$ cat src/rtl/div_pkg.sv
// Shared widths and constants for the pipelined linear-vectoring CORDIC divider.
package div_pkg;
   localparam int W     = 8;
   localparam int ITERS = 8;
   localparam int GUARD = 8;
   localparam int XW    = 16;
   localparam int YW    = 19;
   localparam int ZW    = 9;

   localparam logic [ZW-1:0] ONE_Q17 = 9'd128;
endpackage

$ cat src/rtl/cordic_lin_stage.sv
// One linear-vectoring CORDIC iteration with its pipeline register.
// The last stage also converts the non-restoring quotient into a floor.
module cordic_lin_stage
   import div_pkg::*;
#(
   parameter int SHIFT = 0,
   parameter bit LAST  = 1'b0
) (
   input  logic                 clk,
   input  logic                 rst,
   input  logic [XW-1:0]        x_i,
   input  logic signed [YW-1:0] y_i,
   input  logic signed [ZW-1:0] z_i,
   output logic [XW-1:0]        x_o,
   output logic signed [YW-1:0] y_o,
   output logic signed [ZW-1:0] z_o
);

   localparam logic signed [ZW-1:0] STEP = signed'(ONE_Q17 >> SHIFT);

   logic signed [YW-1:0] x_shift;
   logic signed [YW-1:0] y_d;
   logic signed [ZW-1:0] z_step;
   logic signed [ZW-1:0] z_d;

   logic [XW-1:0]        x_q;
   logic signed [YW-1:0] y_q;
   logic signed [ZW-1:0] z_q;

   // The low GUARD bits of x are zero, so this shift never drops a one.
   assign x_shift = signed'({{(YW-XW){1'b0}}, x_i >> SHIFT});

   always_comb begin
      y_d    = y_i;
      z_step = z_i;
      if (!y_i[YW-1]) begin
         y_d    = y_i - x_shift;
         z_step = z_i + STEP;
      end else begin
         y_d    = y_i + x_shift;
         z_step = z_i - STEP;
      end
      z_d = z_step;
      // A negative remainder means the last digit overshot by one LSB.
      if (LAST && y_d[YW-1]) begin
         z_d = z_step - 9'sd1;
      end
   end

   always_ff @(posedge clk) begin
      if (rst) begin
         x_q <= '0;
         y_q <= '0;
         z_q <= '0;
      end else begin
         x_q <= x_i;
         y_q <= y_d;
         z_q <= z_d;
      end
   end

   assign x_o = x_q;
   assign y_o = y_q;
   assign z_o = z_q;

endmodule

$ cat src/rtl/div.sv
// Free-running pipelined divider: C = min(255, floor(128*A/B)), 8-cycle latency.
// Operands enter stage 0 straight from the ports every clock.
module div
   import div_pkg::*;
(
   input  logic [W-1:0] A,
   input  logic [W-1:0] B,
   input  logic         clk,
   input  logic         rst,
   output logic [W-1:0] C
);

   logic [XW-1:0]        x_s [ITERS+1];
   logic signed [YW-1:0] y_s [ITERS+1];
   logic signed [ZW-1:0] z_s [ITERS+1];

   assign x_s[0] = {B, {GUARD{1'b0}}};
   assign y_s[0] = signed'({{(YW-W-GUARD){1'b0}}, A, {GUARD{1'b0}}});
   assign z_s[0] = '0;

   generate
      for (genvar gi = 0; gi < ITERS; gi++) begin : g_stage
         cordic_lin_stage #(
            .SHIFT(gi),
            .LAST (gi == ITERS-1)
         ) u_stage (
            .clk(clk),
            .rst(rst),
            .x_i(x_s[gi]),
            .y_i(y_s[gi]),
            .z_i(z_s[gi]),
            .x_o(x_s[gi+1]),
            .y_o(y_s[gi+1]),
            .z_o(z_s[gi+1])
         );
      end
   endgenerate

   // After correction z lies in [0,255], so its sign bit carries no information.
   assign C = z_s[ITERS][W-1:0];

   logic unused_tail;
   assign unused_tail = ^{x_s[ITERS], y_s[ITERS], z_s[ITERS][ZW-1]};

endmodule

$ cat config.mk
export PLATFORM = ihp-sg13g2
export DESIGN_NAME = div
export DESIGN_NICKNAME = d
export VERILOG_FILES = /design/src/rtl/div_pkg.sv /design/src/rtl/cordic_lin_stage.sv /design/src/rtl/div.sv
export SDC_FILE = /design/constraint.sdc
export NUM_CORES = 1
export LEC_CHECK = 0
export BUFFER_PORTS_ARGS = -buffer_cell sg13g2_buf_1
export CAP_MARGIN = 15
export CELL_PAD_IN_SITES_DETAIL_PLACEMENT = 1
export CELL_PAD_IN_SITES_GLOBAL_PLACEMENT = 2
export CORE_MARGIN = 25
export CORE_UTILIZATION = 45
export DETAILED_ROUTE_END_ITERATION = 16
export PLACE_DENSITY_LB_ADDON = 0.1
export SLEW_MARGIN = 20
export SYNTH_ARGS = -nofsm -noshare
export SYNTH_HDL_FRONTEND = slang
export SYNTH_SLANG_ARGS = --single-unit
$ cat constraint.sdc
create_clock -name clk -period 4.1 [get_ports clk]
set_input_delay 0.205 -clock clk [delete_from_list [all_inputs] [get_ports clk]]
set_output_delay 0.205 -clock clk [all_outputs]
set_load 0.03 [all_outputs]
$ cat ihp-sg13g2_excerpts/config.mk
# Some lines of ihp-sg13g2/config.mk
# A value set with ?= is a default, which the design's own settings replace.
export DONT_USE_CELLS += \
sg13g2_lgcp_1 \
sg13g2_sighold \
sg13g2_slgcp_1 \
sg13g2_dfrbp_2
export CORE_MARGIN ?= 17.5
export PLACE_DENSITY ?= 0.65
export MIN_ROUTING_LAYER    ?= Metal2
export MAX_ROUTING_LAYER    ?= Metal5
$ cat ihp-sg13g2_excerpts/tech.lef
# Some lines of ihp-sg13g2/lef/sg13g2_tech.lef
LAYER Metal2
  TYPE ROUTING ;
  DIRECTION VERTICAL ;
  PITCH 0.48 ;
  WIDTH 0.20 ;
END Metal2
LAYER Metal3
  TYPE ROUTING ;
  DIRECTION HORIZONTAL ;
  PITCH 0.42 ;
  WIDTH 0.20 ;
END Metal3
LAYER Metal4
  TYPE ROUTING ;
  DIRECTION VERTICAL ;
  PITCH 0.48 ;
  WIDTH 0.20 ;
END Metal4
LAYER Metal5
  TYPE ROUTING ;
  DIRECTION HORIZONTAL ;
  PITCH 0.42 ;
  WIDTH 0.20 ;
END Metal5
# Some lines of ihp-sg13g2/lef/sg13g2_stdcell.lef
SITE CoreSite
  CLASS CORE ;
  SIZE 0.48 BY 3.78 ;
END CoreSite
$ cat ihp-sg13g2_excerpts/setRC.tcl
# Some lines of ihp-sg13g2/setRC.tcl
# Resistance in kohm and capacitance in pF, per um of wire. Final timing uses extracted values instead.
set_layer_rc -layer Metal2 -resistance 2.53519E-03 -capacitance 1.69121E-04
set_layer_rc -layer Metal3 -resistance 1.54329E-03 -capacitance 1.82832E-04
set_layer_rc -layer Metal4 -resistance 6.31424E-04 -capacitance 1.66454E-04
set_layer_rc -layer Metal5 -resistance 6.84051E-04 -capacitance 8.57431E-05
set_wire_rc -signal -resistance 2.07259E-03 -capacitance 1.73072E-04
set_wire_rc -clock -resistance 2.48603E-03 -capacitance 1.44812E-04
$ cat ihp-sg13g2_excerpts/cells.lib
/* Parts of the Liberty data used for synthesis and timing (excerpt, values as in the source). It
   holds, for a selection of cell families, the type with the most instances after synthesis. Some
   cells of the worst setup path after layout are included. Delay tables are given for some arcs of
   that path. Where several tables fit an arc's edges, the slowest sets its delay; tables that set
   no delay on this path are left out. Everything else is left out. */
/* ihp-sg13g2/lib/sg13g2_stdcell_typ_1p20V_25C.lib */
library (sg13g2_stdcell_typ_1p20V_25C) {
  delay_model : table_lookup;
  capacitive_load_unit (1,pf);
  leakage_power_unit : "1pW";
  time_unit : "1ns";
  voltage_unit : "1V";
  nom_temperature : 25;
  nom_voltage : 1.2;
  operating_conditions (sg13g2_stdcell_typ_1p20V_25C) {
    process : 1;
    temperature : 25;
    voltage : 1.2;
  }
  lu_table_template (TIMING_DELAY_7x7ds1) {
    variable_1 : input_net_transition;
    variable_2 : total_output_net_capacitance;
  }
  cell (sg13g2_a221oi_1) {
    area : 14.5152;
    pin (Y) {
      direction : "output";
      function : "!((A1*A2)+(B1*B2)+C1)";
      timing () {
        related_pin : "A2";
        timing_sense : negative_unate;
        timing_type : combinational;
        when : "(A1 * B1 * !B2 * !C1)";
        cell_rise (TIMING_DELAY_7x7ds1) {
          index_1 ("0.0186, 0.0966, 0.174, 0.3294, 0.6408, 1.263, 2.5074");
          index_2 ("0.001, 0.0234, 0.039, 0.0648, 0.108, 0.18, 0.3");
          values ( \
            "0.118621, 0.318279, 0.455509, 0.682144, 1.06126, 1.69295, 2.74547", \
            "0.148888, 0.349803, 0.48724, 0.714417, 1.09371, 1.72585, 2.77782", \
            "0.16945, 0.373222, 0.510878, 0.738071, 1.11769, 1.74922, 2.80309", \
            "0.200227, 0.415539, 0.554807, 0.782205, 1.16219, 1.79458, 2.84683", \
            "0.241427, 0.486626, 0.633852, 0.867223, 1.24912, 1.88153, 2.93511", \
            "0.2868, 0.592015, 0.759565, 1.01333, 1.41199, 2.05194, 3.10514", \
            "0.339234, 0.742133, 0.949066, 1.24206, 1.68704, 2.36914, 3.44898" \
          );
        }
      }
    }
    pin (A1) {
      direction : "input";
      capacitance : 0.00296655;
      rise_capacitance : 0.00294125;
      fall_capacitance : 0.00299185;
    }
    pin (A2) {
      direction : "input";
      capacitance : 0.00300247;
      rise_capacitance : 0.00305076;
      fall_capacitance : 0.00295419;
    }
    pin (B1) {
      direction : "input";
      capacitance : 0.00292453;
      rise_capacitance : 0.00291621;
      fall_capacitance : 0.00293285;
    }
    pin (B2) {
      direction : "input";
      capacitance : 0.00302059;
      rise_capacitance : 0.00308525;
      fall_capacitance : 0.00295594;
    }
    pin (C1) {
      direction : "input";
      capacitance : 0.0028559;
      rise_capacitance : 0.00293337;
      fall_capacitance : 0.00277843;
    }
  }
  cell (sg13g2_dfrbpq_1) {
    area : 48.9888;
    cell_leakage_power : 510.516;
    pin (Q) {
      direction : "output";
      function : "IQ";
      timing () {
        related_pin : "CLK";
        timing_sense : non_unate;
        timing_type : rising_edge;
        cell_rise (TIMING_DELAY_7x7ds1) {
          index_1 ("0.0186, 0.0966, 0.174, 0.3294, 0.6408, 1.263, 2.5074");
          index_2 ("0.001, 0.0234, 0.039, 0.0648, 0.108, 0.18, 0.3");
          values ( \
            "0.156312, 0.221556, 0.264872, 0.336742, 0.456284, 0.655461, 0.98727", \
            "0.193883, 0.259702, 0.303134, 0.374646, 0.494267, 0.693571, 1.02603", \
            "0.219552, 0.28525, 0.328671, 0.400172, 0.519756, 0.718981, 1.05283", \
            "0.258003, 0.323679, 0.367198, 0.438686, 0.558207, 0.75734, 1.0894", \
            "0.313349, 0.378983, 0.422406, 0.494019, 0.613563, 0.812697, 1.14462", \
            "0.389671, 0.455303, 0.498808, 0.570266, 0.689911, 0.889149, 1.22102", \
            "0.492522, 0.55849, 0.601935, 0.673454, 0.793027, 0.992345, 1.32417" \
          );
        }
      }
    }
    pin (CLK) {
      direction : "input";
      capacitance : 0.00276968;
      rise_capacitance : 0.00296935;
      fall_capacitance : 0.00253673;
    }
    pin (D) {
      direction : "input";
      capacitance : 0.00141962;
      rise_capacitance : 0.00140953;
      fall_capacitance : 0.00142972;
    }
    pin (RESET_B) {
      direction : "input";
      capacitance : 0.00508666;
      rise_capacitance : 0.00509659;
      fall_capacitance : 0.00507838;
    }
    ff (IQ,IQN) {
      clear : "RESET_B'";
      clocked_on : "CLK";
      next_state : "D";
    }
  }
  cell (sg13g2_mux2_1) {
    area : 18.144;
    pin (X) {
      direction : "output";
      function : "(!S*A0)+(S*A1)";
      timing () {
        related_pin : "S";
        timing_sense : negative_unate;
        timing_type : combinational;
        when : "(A0 * !A1)";
        cell_fall (TIMING_DELAY_7x7ds1) {
          index_1 ("0.0186, 0.0966, 0.174, 0.3294, 0.6408, 1.263, 2.5074");
          index_2 ("0.001, 0.0234, 0.039, 0.0648, 0.108, 0.18, 0.3");
          values ( \
            "0.138607, 0.204684, 0.240811, 0.299048, 0.395457, 0.555442, 0.821987", \
            "0.171992, 0.237997, 0.274246, 0.332492, 0.428918, 0.58914, 0.855724", \
            "0.193266, 0.259153, 0.295551, 0.353757, 0.450214, 0.610351, 0.876965", \
            "0.223782, 0.289763, 0.326061, 0.384371, 0.480781, 0.640974, 0.90745", \
            "0.268417, 0.334422, 0.370815, 0.429111, 0.525507, 0.685743, 0.952196", \
            "0.330238, 0.396961, 0.433315, 0.491585, 0.588106, 0.748273, 1.01484", \
            "0.412935, 0.481315, 0.517845, 0.576458, 0.672935, 0.833431, 1.0999" \
          );
        }
      }
    }
    pin (A0) {
      direction : "input";
      capacitance : 0.00278055;
      rise_capacitance : 0.00282301;
      fall_capacitance : 0.00273808;
    }
    pin (A1) {
      direction : "input";
      capacitance : 0.00288461;
      rise_capacitance : 0.0029269;
      fall_capacitance : 0.00284232;
    }
    pin (S) {
      direction : "input";
      capacitance : 0.00505031;
      rise_capacitance : 0.00509659;
      fall_capacitance : 0.00500403;
    }
  }
  cell (sg13g2_nor2_1) {
    area : 7.2576;
    cell_leakage_power : 82.9235;
    pin (Y) {
      direction : "output";
      function : "!(A+B)";
    }
    pin (A) {
      direction : "input";
      capacitance : 0.00304068;
      rise_capacitance : 0.00301218;
      fall_capacitance : 0.00306918;
    }
    pin (B) {
      direction : "input";
      capacitance : 0.00291906;
      rise_capacitance : 0.00299277;
      fall_capacitance : 0.00284534;
    }
  }
  cell (sg13g2_xnor2_1) {
    area : 14.5152;
    cell_leakage_power : 194.767;
    pin (Y) {
      direction : "output";
      function : "!(A^B)";
    }
    pin (A) {
      direction : "input";
      capacitance : 0.00562179;
      rise_capacitance : 0.00565498;
      fall_capacitance : 0.0055886;
    }
    pin (B) {
      direction : "input";
      capacitance : 0.00508831;
      rise_capacitance : 0.00510961;
      fall_capacitance : 0.00506701;
    }
  }
}
# Word level (Yosys, flattened, before mapping)

Index checks and enable logic that the tools add are counted.
Widths: inputs -> output; s select.

Register bits: 309
Bits of input ports: 18
Word-level logic and storage cells: 69

Add/sub/neg operators: 30
Mux-type cells: 16

Operators by type and width:

| operator            | number |
|---|---|
| $mux 19             | 7 |
| $mux 8              | 9 |
| $add 19x10->19      | 1 |
| $add 19x11->19      | 1 |
| $add 19x12->19      | 1 |
| $add 19x13->19      | 1 |
| $add 19x14->19      | 1 |
| $add 19x15->19      | 1 |
| $add 19x16->19      | 1 |
| $sub 19x10->19      | 1 |
| $sub 19x11->19      | 1 |
| $sub 19x12->19      | 1 |
| $sub 19x13->19      | 1 |
| $sub 19x14->19      | 1 |
| $sub 19x15->19      | 1 |
| $sub 19x16->19      | 1 |
| $sub 16x16->17      | 1 |
| $add 8x7->8 const B | 2 |
| $sub 8x2->8 const B | 2 |
| $sub 8x7->8 const B | 2 |
| $add 8x2->8 const B | 1 |
| $add 8x3->8 const B | 1 |
| $add 8x4->8 const B | 1 |
| $add 8x5->8 const B | 1 |
| other kinds (5)     | 5 |

# Logic depth before layout (Yosys ltp)

Depth after elaboration: 4
Gate-level depth with buffers: 13
Mapped depth without buffers: 10

# Hierarchy

A second synthesis with hierarchy kept.

Cell total of the unflattened synthesis: 2834
Area total of the unflattened synthesis: 42616.9 um^2

By module, submodules not included:

| module                                 | area each (um^2) | times used | cells each |
|---|---|---|---|
| cordic_lin_stage at g_stage[7].u_stage | 6292.0           | 1          | 449 |
| cordic_lin_stage at g_stage[6].u_stage | 5410.4           | 1          | 358 |
| cordic_lin_stage at g_stage[2].u_stage | 5383.1           | 1          | 363 |
| cordic_lin_stage at g_stage[0].u_stage | 5252.5           | 1          | 349 |
| cordic_lin_stage at g_stage[5].u_stage | 5247.2           | 1          | 340 |
| cordic_lin_stage at g_stage[1].u_stage | 5236.2           | 1          | 346 |
| cordic_lin_stage at g_stage[4].u_stage | 5018.4           | 1          | 326 |
| cordic_lin_stage at g_stage[3].u_stage | 4769.9           | 1          | 302 |
| div                                    | 7.3              | 1          | 1 |

# Worst setup path before layout

No wires, ideal clock.

Path type: reg2reg
Start: reg g_stage[4].u_stage.x_q[8]
End: reg g_stage[5].u_stage.y_q[14]
Path buffers: 2
Setup slack: 2215 ps
Data arrival time: 1767 ps
Cell stages (with the launch flop): 13
Period minus slack after synthesis: 1885 ps
Path through: dfrbpq_1 buf_16 or3_1 a221oi_1 nand3_1 and3_1 a221oi_1 nor2_2 o21ai_1 a21o_2 buf_8 mux2_1 mux2_1

Cells in the longest elaborated chain, start to end: 2
Elaborated cells on any way between the ends: 3

RTL lines:

| what                                                    | RTL line                                       | RTL |
|---|---|---|
| from (decl)                                             | cordic_lin_stage.sv:26                         | `logic [XW-1:0] x_q;` |
| from (signal assigned)                                  | cordic_lin_stage.sv:56                         | `x_q <= x_i;` |
| $sub 19x12->19 / $add 19x12->19 (equally long branches) | cordic_lin_stage.sv:37, cordic_lin_stage.sv:40 |  |
| $mux 19 (*)                                             | cordic_lin_stage.sv:36                         | `if (!y_i[YW-1]) begin` |
| to (signal assigned)                                    | cordic_lin_stage.sv:57                         | `y_q <= y_d;` |
| to (decl)                                               | cordic_lin_stage.sv:27                         | `logic signed [YW-1:0] y_q;` |

Mark *: on every way between the ends. The rest lies on a longest branch, timed or not.
A chain may end at the register's enable or synchronous reset.

# Worst setup path in the final report

Start: reg g_stage[3].u_stage.y_q[18]
End: reg g_stage[4].u_stage.y_q[16]

Cells in the longest elaborated chain, start to end: 1

RTL lines:

| what                   | RTL line |
|---|---|
| from (decl)            | cordic_lin_stage.sv:27 |
| from (signal assigned) | cordic_lin_stage.sv:57 |
| $mux 19                | cordic_lin_stage.sv:36 |
| to (signal assigned)   | cordic_lin_stage.sv:57 |
| to (decl)              | cordic_lin_stage.sv:27 |

Every way passes these cells.

# The excerpt's cells in the synthesized netlist

Cells by type:

| cell type        | number | area (um^2) |
|---|---|---|
| nor2_1           | 195    | 1415.2 |
| dfrbpq_1         | 175    | 8573.0 |
| xnor2_1          | 110    | 1596.7 |
| mux2_1           | 35     | 635.0 |
| a221oi_1         | 24     | 348.4 |
| other types (35) | 738    | 7153.6 |
| all cells        | 1277   | 19721.9 |

# Worst setup path after layout, arc by arc

Extracted parasitics: loads include the wires, and delays are computed at the effective capacitance, not at the whole load.

Path type: reg2reg
Launch clock arrival: 0.3682 ns

Arc by arc:

| cell type | pins     | transitions  | input wire delay (ns) | input transition (ns) | load (pF) | arc delay (ns) |
|---|---|---|---|---|---|---|
| dfrbpq_1  | CLK -> Q | rise -> rise | 0.0000                | 0.0275                | 0.0149    | 0.2012 |
| buf_1     | A -> X   | rise -> rise | 0.0001                | 0.0690                | 0.0240    | 0.1387 |
| buf_1     | A -> X   | rise -> rise | 0.0003                | 0.1041                | 0.0349    | 0.1832 |
| nor2b_1   | A -> Y   | rise -> fall | 0.0002                | 0.1480                | 0.0037    | 0.0618 |
| o21ai_1   | A2 -> Y  | fall -> rise | 0.0000                | 0.0416                | 0.0046    | 0.0926 |
| nand4_1   | C -> Y   | rise -> fall | 0.0000                | 0.0824                | 0.0167    | 0.2274 |
| or3_1     | B -> X   | fall -> fall | 0.0002                | 0.2112                | 0.0039    | 0.1948 |
| o21ai_1   | A2 -> Y  | fall -> rise | 0.0000                | 0.0391                | 0.0108    | 0.1362 |
| nor4_2    | C -> Y   | rise -> fall | 0.0001                | 0.1458                | 0.0098    | 0.0828 |
| a221oi_1  | A2 -> Y  | fall -> rise | 0.0000                | 0.0763                | 0.0488    | 0.5641 |
| mux2_1    | S -> X   | rise -> fall | 0.0014                | 0.6519                | 0.0057    | 0.2833 |
| xor2_1    | B -> X   | fall -> fall | 0.0000                | 0.0482                | 0.0035    | 0.0997 |
| nor2_1    | B -> Y   | fall -> rise | 0.0000                | 0.0501                | 0.0019    | 0.0502 |

Data arrival time: 2.6866 ns
Required time: 4.3448 ns
Setup slack: 1.6582 ns

==> flow_metrics.tcl <==
set metrics [dict create \
    outcome "complete, but fails checks" \
    failed_checks "fanout limit" \
    finalCritPeriodShare 0.596 \
    nets 1520 \
    cts_tree "done" \
    register_area_sq_um 8570 \
    dieArea_sq_um 67300 \
    grt.overflow.total 0 \
    dr.pass1.iters 4 \
    n_antenna_cell 0 \
    antenna_found_initial 0 \
    drv_fanout 1 \
    synth_cell_types 40 \
    switching_power_uw 1060 \
    chipHeight_um 259 \
    rr_startpoint "g_stage[3].u_stage.y_o[18]$_SDFF_PP0_" \
    worstHoldEndpoint "g_stage[0].u_stage.x_o[9]$_SDFF_PP0_" \
    min_path_cells 3 \
    hpwlAfterDp_mm 23.6 \
    multiInputGateArea_sq_um 9960 \
    dp.cells 1447 \
    vias 8160 \
    setup_tns_ns 0 \
    drt-metal2-wl_mm 20.6 \
    path_clk_slew_ns 0.03 \
    coreArea_sq_um 42600 \
    drtIter0Drc 392 \
    drcViolationCount 0 \
    ctsResizeCount 0 \
    rows 54 \
    wl_per_cell_um 20.1 \
    combPwrFrac 0.138 \
    clockBufferDepth 3 \
    track_usage 0.0607 \
    grt_pass1_vias 8282 \
    timing.rr.end "g_stage[4].u_stage.y_o[16]$_SDFF_PP0_" \
    drive_gt1_frac 0.0436 \
    critical_path_arrival_ns 2.69 \
    setup_violations 0 \
    pwr-share-clk 0.337 \
    ant_nets 0 \
    leakagePower_uw 1.24 \
    insertion_delay_ns 0.38 \
    metal4_length_um 269 \
    ioPinCount 26 \
    h-tree-depth 5 \
    slew-limit-headroom 0.740 \
    viasPerCell 5.39 \
    cp_data_required_time_ns 4.34 \
    fin_cells 1515 \
    p_int_uw 4080 \
    nWellTaps 0 \
    endpoint_kind "flip-flop" \
    pwr-share-seq 0.525 \
    avgSynthCellArea_sq_um 15.4 \
    skew_ns 0.0129 \
    clock_sinks 175 \
    cts_inserted_buffers 49 \
    hold_viol 0 \
    metal3_length_mm 9.57 \
    max_freq_mhz 410 \
    wirelength_mm 30.4 \
    switching_share 0.207 \
    slew_viol_final 0 \
    rsz0062_at_grt "no" \
    grt_max_degree 17 \
    r2r_cells 12 \
    root_buffer "buf_8" \
    globalplace.congestion 0.460 \
    start_kind "flip-flop" \
    rrSetupSlack_ns 1.66 \
    yosys_warnings 1 \
    tightest_slew_ns 0.652 \
    area_delta_synth_final_pct 13.2 \
    postCtsHoldBufs 2 \
    io_buffer_count 25 \
    synth-seq-area-share 0.435 \
    cap_violations 0 \
    postCtsSetupBuffers 0 \
    min_from "B[1]" \
    critical_path_class "reg -> reg" \
    initial_core_util 0.463 \
    powerDensity_nw_per_um2 230 \
    netlist_area_sq_um 19700 \
    grt_first_pass_wirelength_mm 51.1 \
    synth_cells 1277 \
    hp-class "in -> reg" \
    ir_worst_vdd_uv 4110 \
    crit_fanout 8 \
    ys_ff_latch 175 \
    fill_cells 2926 \
    die_w_um 259 \
    min_period_ns 2.44 \
]
-- cell usage after synthesis, drive strengths merged --
master / n / area, sq um
a22oi: 16 / 174
nand3: 31 / 281
nand2b: 49 / 445
and2: 28 / 254
o21ai: 61 / 553
or3: 15 / 191
dfrbpq: 175 / 8570
nor2: 198 / 1450
mux2: 38 / 695
a221oi: 24 / 348
or4: 10 / 145
nand4: 17 / 185
or2: 18 / 165
a21oi: 56 / 519
xnor2: 110 / 1600
xor2: 32 / 464
nand2: 72 / 523
nand3b: 8 / 102
inv: 46 / 252
nor2b: 98 / 893
nor4: 23 / 294
nor3: 32 / 290
buf: 89 / 925
and3: 9 / 114
tiehi: 1 / 7.26
and4: 8 / 118
a21o: 13 / 167
-- critical path, cell delays in order, from the launching register on --
cell and delay, ns:
dfrbpq_1 0.20, buf_1 0.14, buf_1 0.18, nor2b_1 0.06
o21ai_1 0.09, nand4_1 0.23, or3_1 0.19, o21ai_1 0.14
nor4_2 0.08, a221oi_1 0.56, mux2_1 0.28, xor2_1 0.10
nor2_1 0.05
-- per-stage QoR --
stage               utilization  setup WS, ns  power [uW]  hold WS, ns  area, sq um
floorplan                     -          2.22        3290        0.275        21000
global placement          0.485          1.72        3410        0.286        20700
detailed placement        0.485          1.64        3430        0.289        20700
CTS                       0.523          1.63        5190      0.00631        22300
global route              0.524          1.37        5370      0.00442        22300
finish                    0.524          1.66        5140       0.0278        22300
-- power by group through the flow --
stage	Sequential [uW]	Combinational (uW)	Clock [uW]
finish	2700	710	1730
global route	2720	800	1850
CTS	2700	713	1770
detailed placement	2720	708	0
global placement	2720	691	0
floorplan	2660	633	0
-- cell type report --
class	count	area share
clock buffer	49	0.0674
clock inverter	15	0.00366
inverter	46	0.0113
multi-input combinational	966	0.446
sequential	175	0.384
tie	175	0.0569
timing repair buffer	89	0.0306
-- flip-flops by register name (all words and copies together) (netlist names) --
name	cells
g_stage.u_stage.x_o	56
g_stage.u_stage.y_o	88
g_stage.u_stage.z_o	31
-- worst max-delay path by stage --
stage	startpoint	slack, ns	to
floorplan	g_stage[4].u_stage.x_o[8]$_SDFF_PP0_	2.22	g_stage[5].u_stage.y_o[14]$_SDFF_PP0_
global placement	g_stage[3].u_stage.y_o[18]$_SDFF_PP0_	1.72	g_stage[4].u_stage.y_o[16]$_SDFF_PP0_
detailed placement	g_stage[3].u_stage.y_o[18]$_SDFF_PP0_	1.64	g_stage[4].u_stage.y_o[14]$_SDFF_PP0_
CTS	g_stage[3].u_stage.y_o[18]$_SDFF_PP0_	1.63	g_stage[4].u_stage.y_o[16]$_SDFF_PP0_
global route	g_stage[3].u_stage.y_o[18]$_SDFF_PP0_	1.37	g_stage[4].u_stage.y_o[18]$_SDFF_PP0_
finish	g_stage[3].u_stage.y_o[18]$_SDFF_PP0_	1.66	g_stage[4].u_stage.y_o[16]$_SDFF_PP0_
-- cells by family (layout without fill, tap and decap cells) --
kind of cell           Yosys count  count (layout)  share of synthesized area
AND/OR/NAND/NOR                616             616                      0.276
other                            1             175                   0.000368
XOR/XNOR                       142             142                      0.105
AO/OA/AOI/OAI                  170             170                     0.0893
multiplexers                    38              38                     0.0352
buffers and inverters          135             199                     0.0597
flip-flops                     175             175                      0.435
-- cells in the final DEF (no fill, tap or decap), types with 31 or more instances in the layout --
cell	n
buf_8	33
nand3_1	31
dfrbpq_1	175
nor2_1	195
xor2_1	32
a21oi_1	54
tiehi	175
mux2_1	35
buf_1	85
nand2b_1	49
nor2b_1	97
nor3_1	32
o21ai_1	61
xnor2_1	110
inv_1	60
nand2_1	72
-- metal layers --
metal,up-vias,track usage,share of wire
Metal5,-,0,0
Metal4,0,0,0.0088
Metal3,47,0.0708,0.31
Metal2,3430,0.184,0.68
Metal1,4683,-,-
No activity file was read; power rests on OpenSTA's default activity.
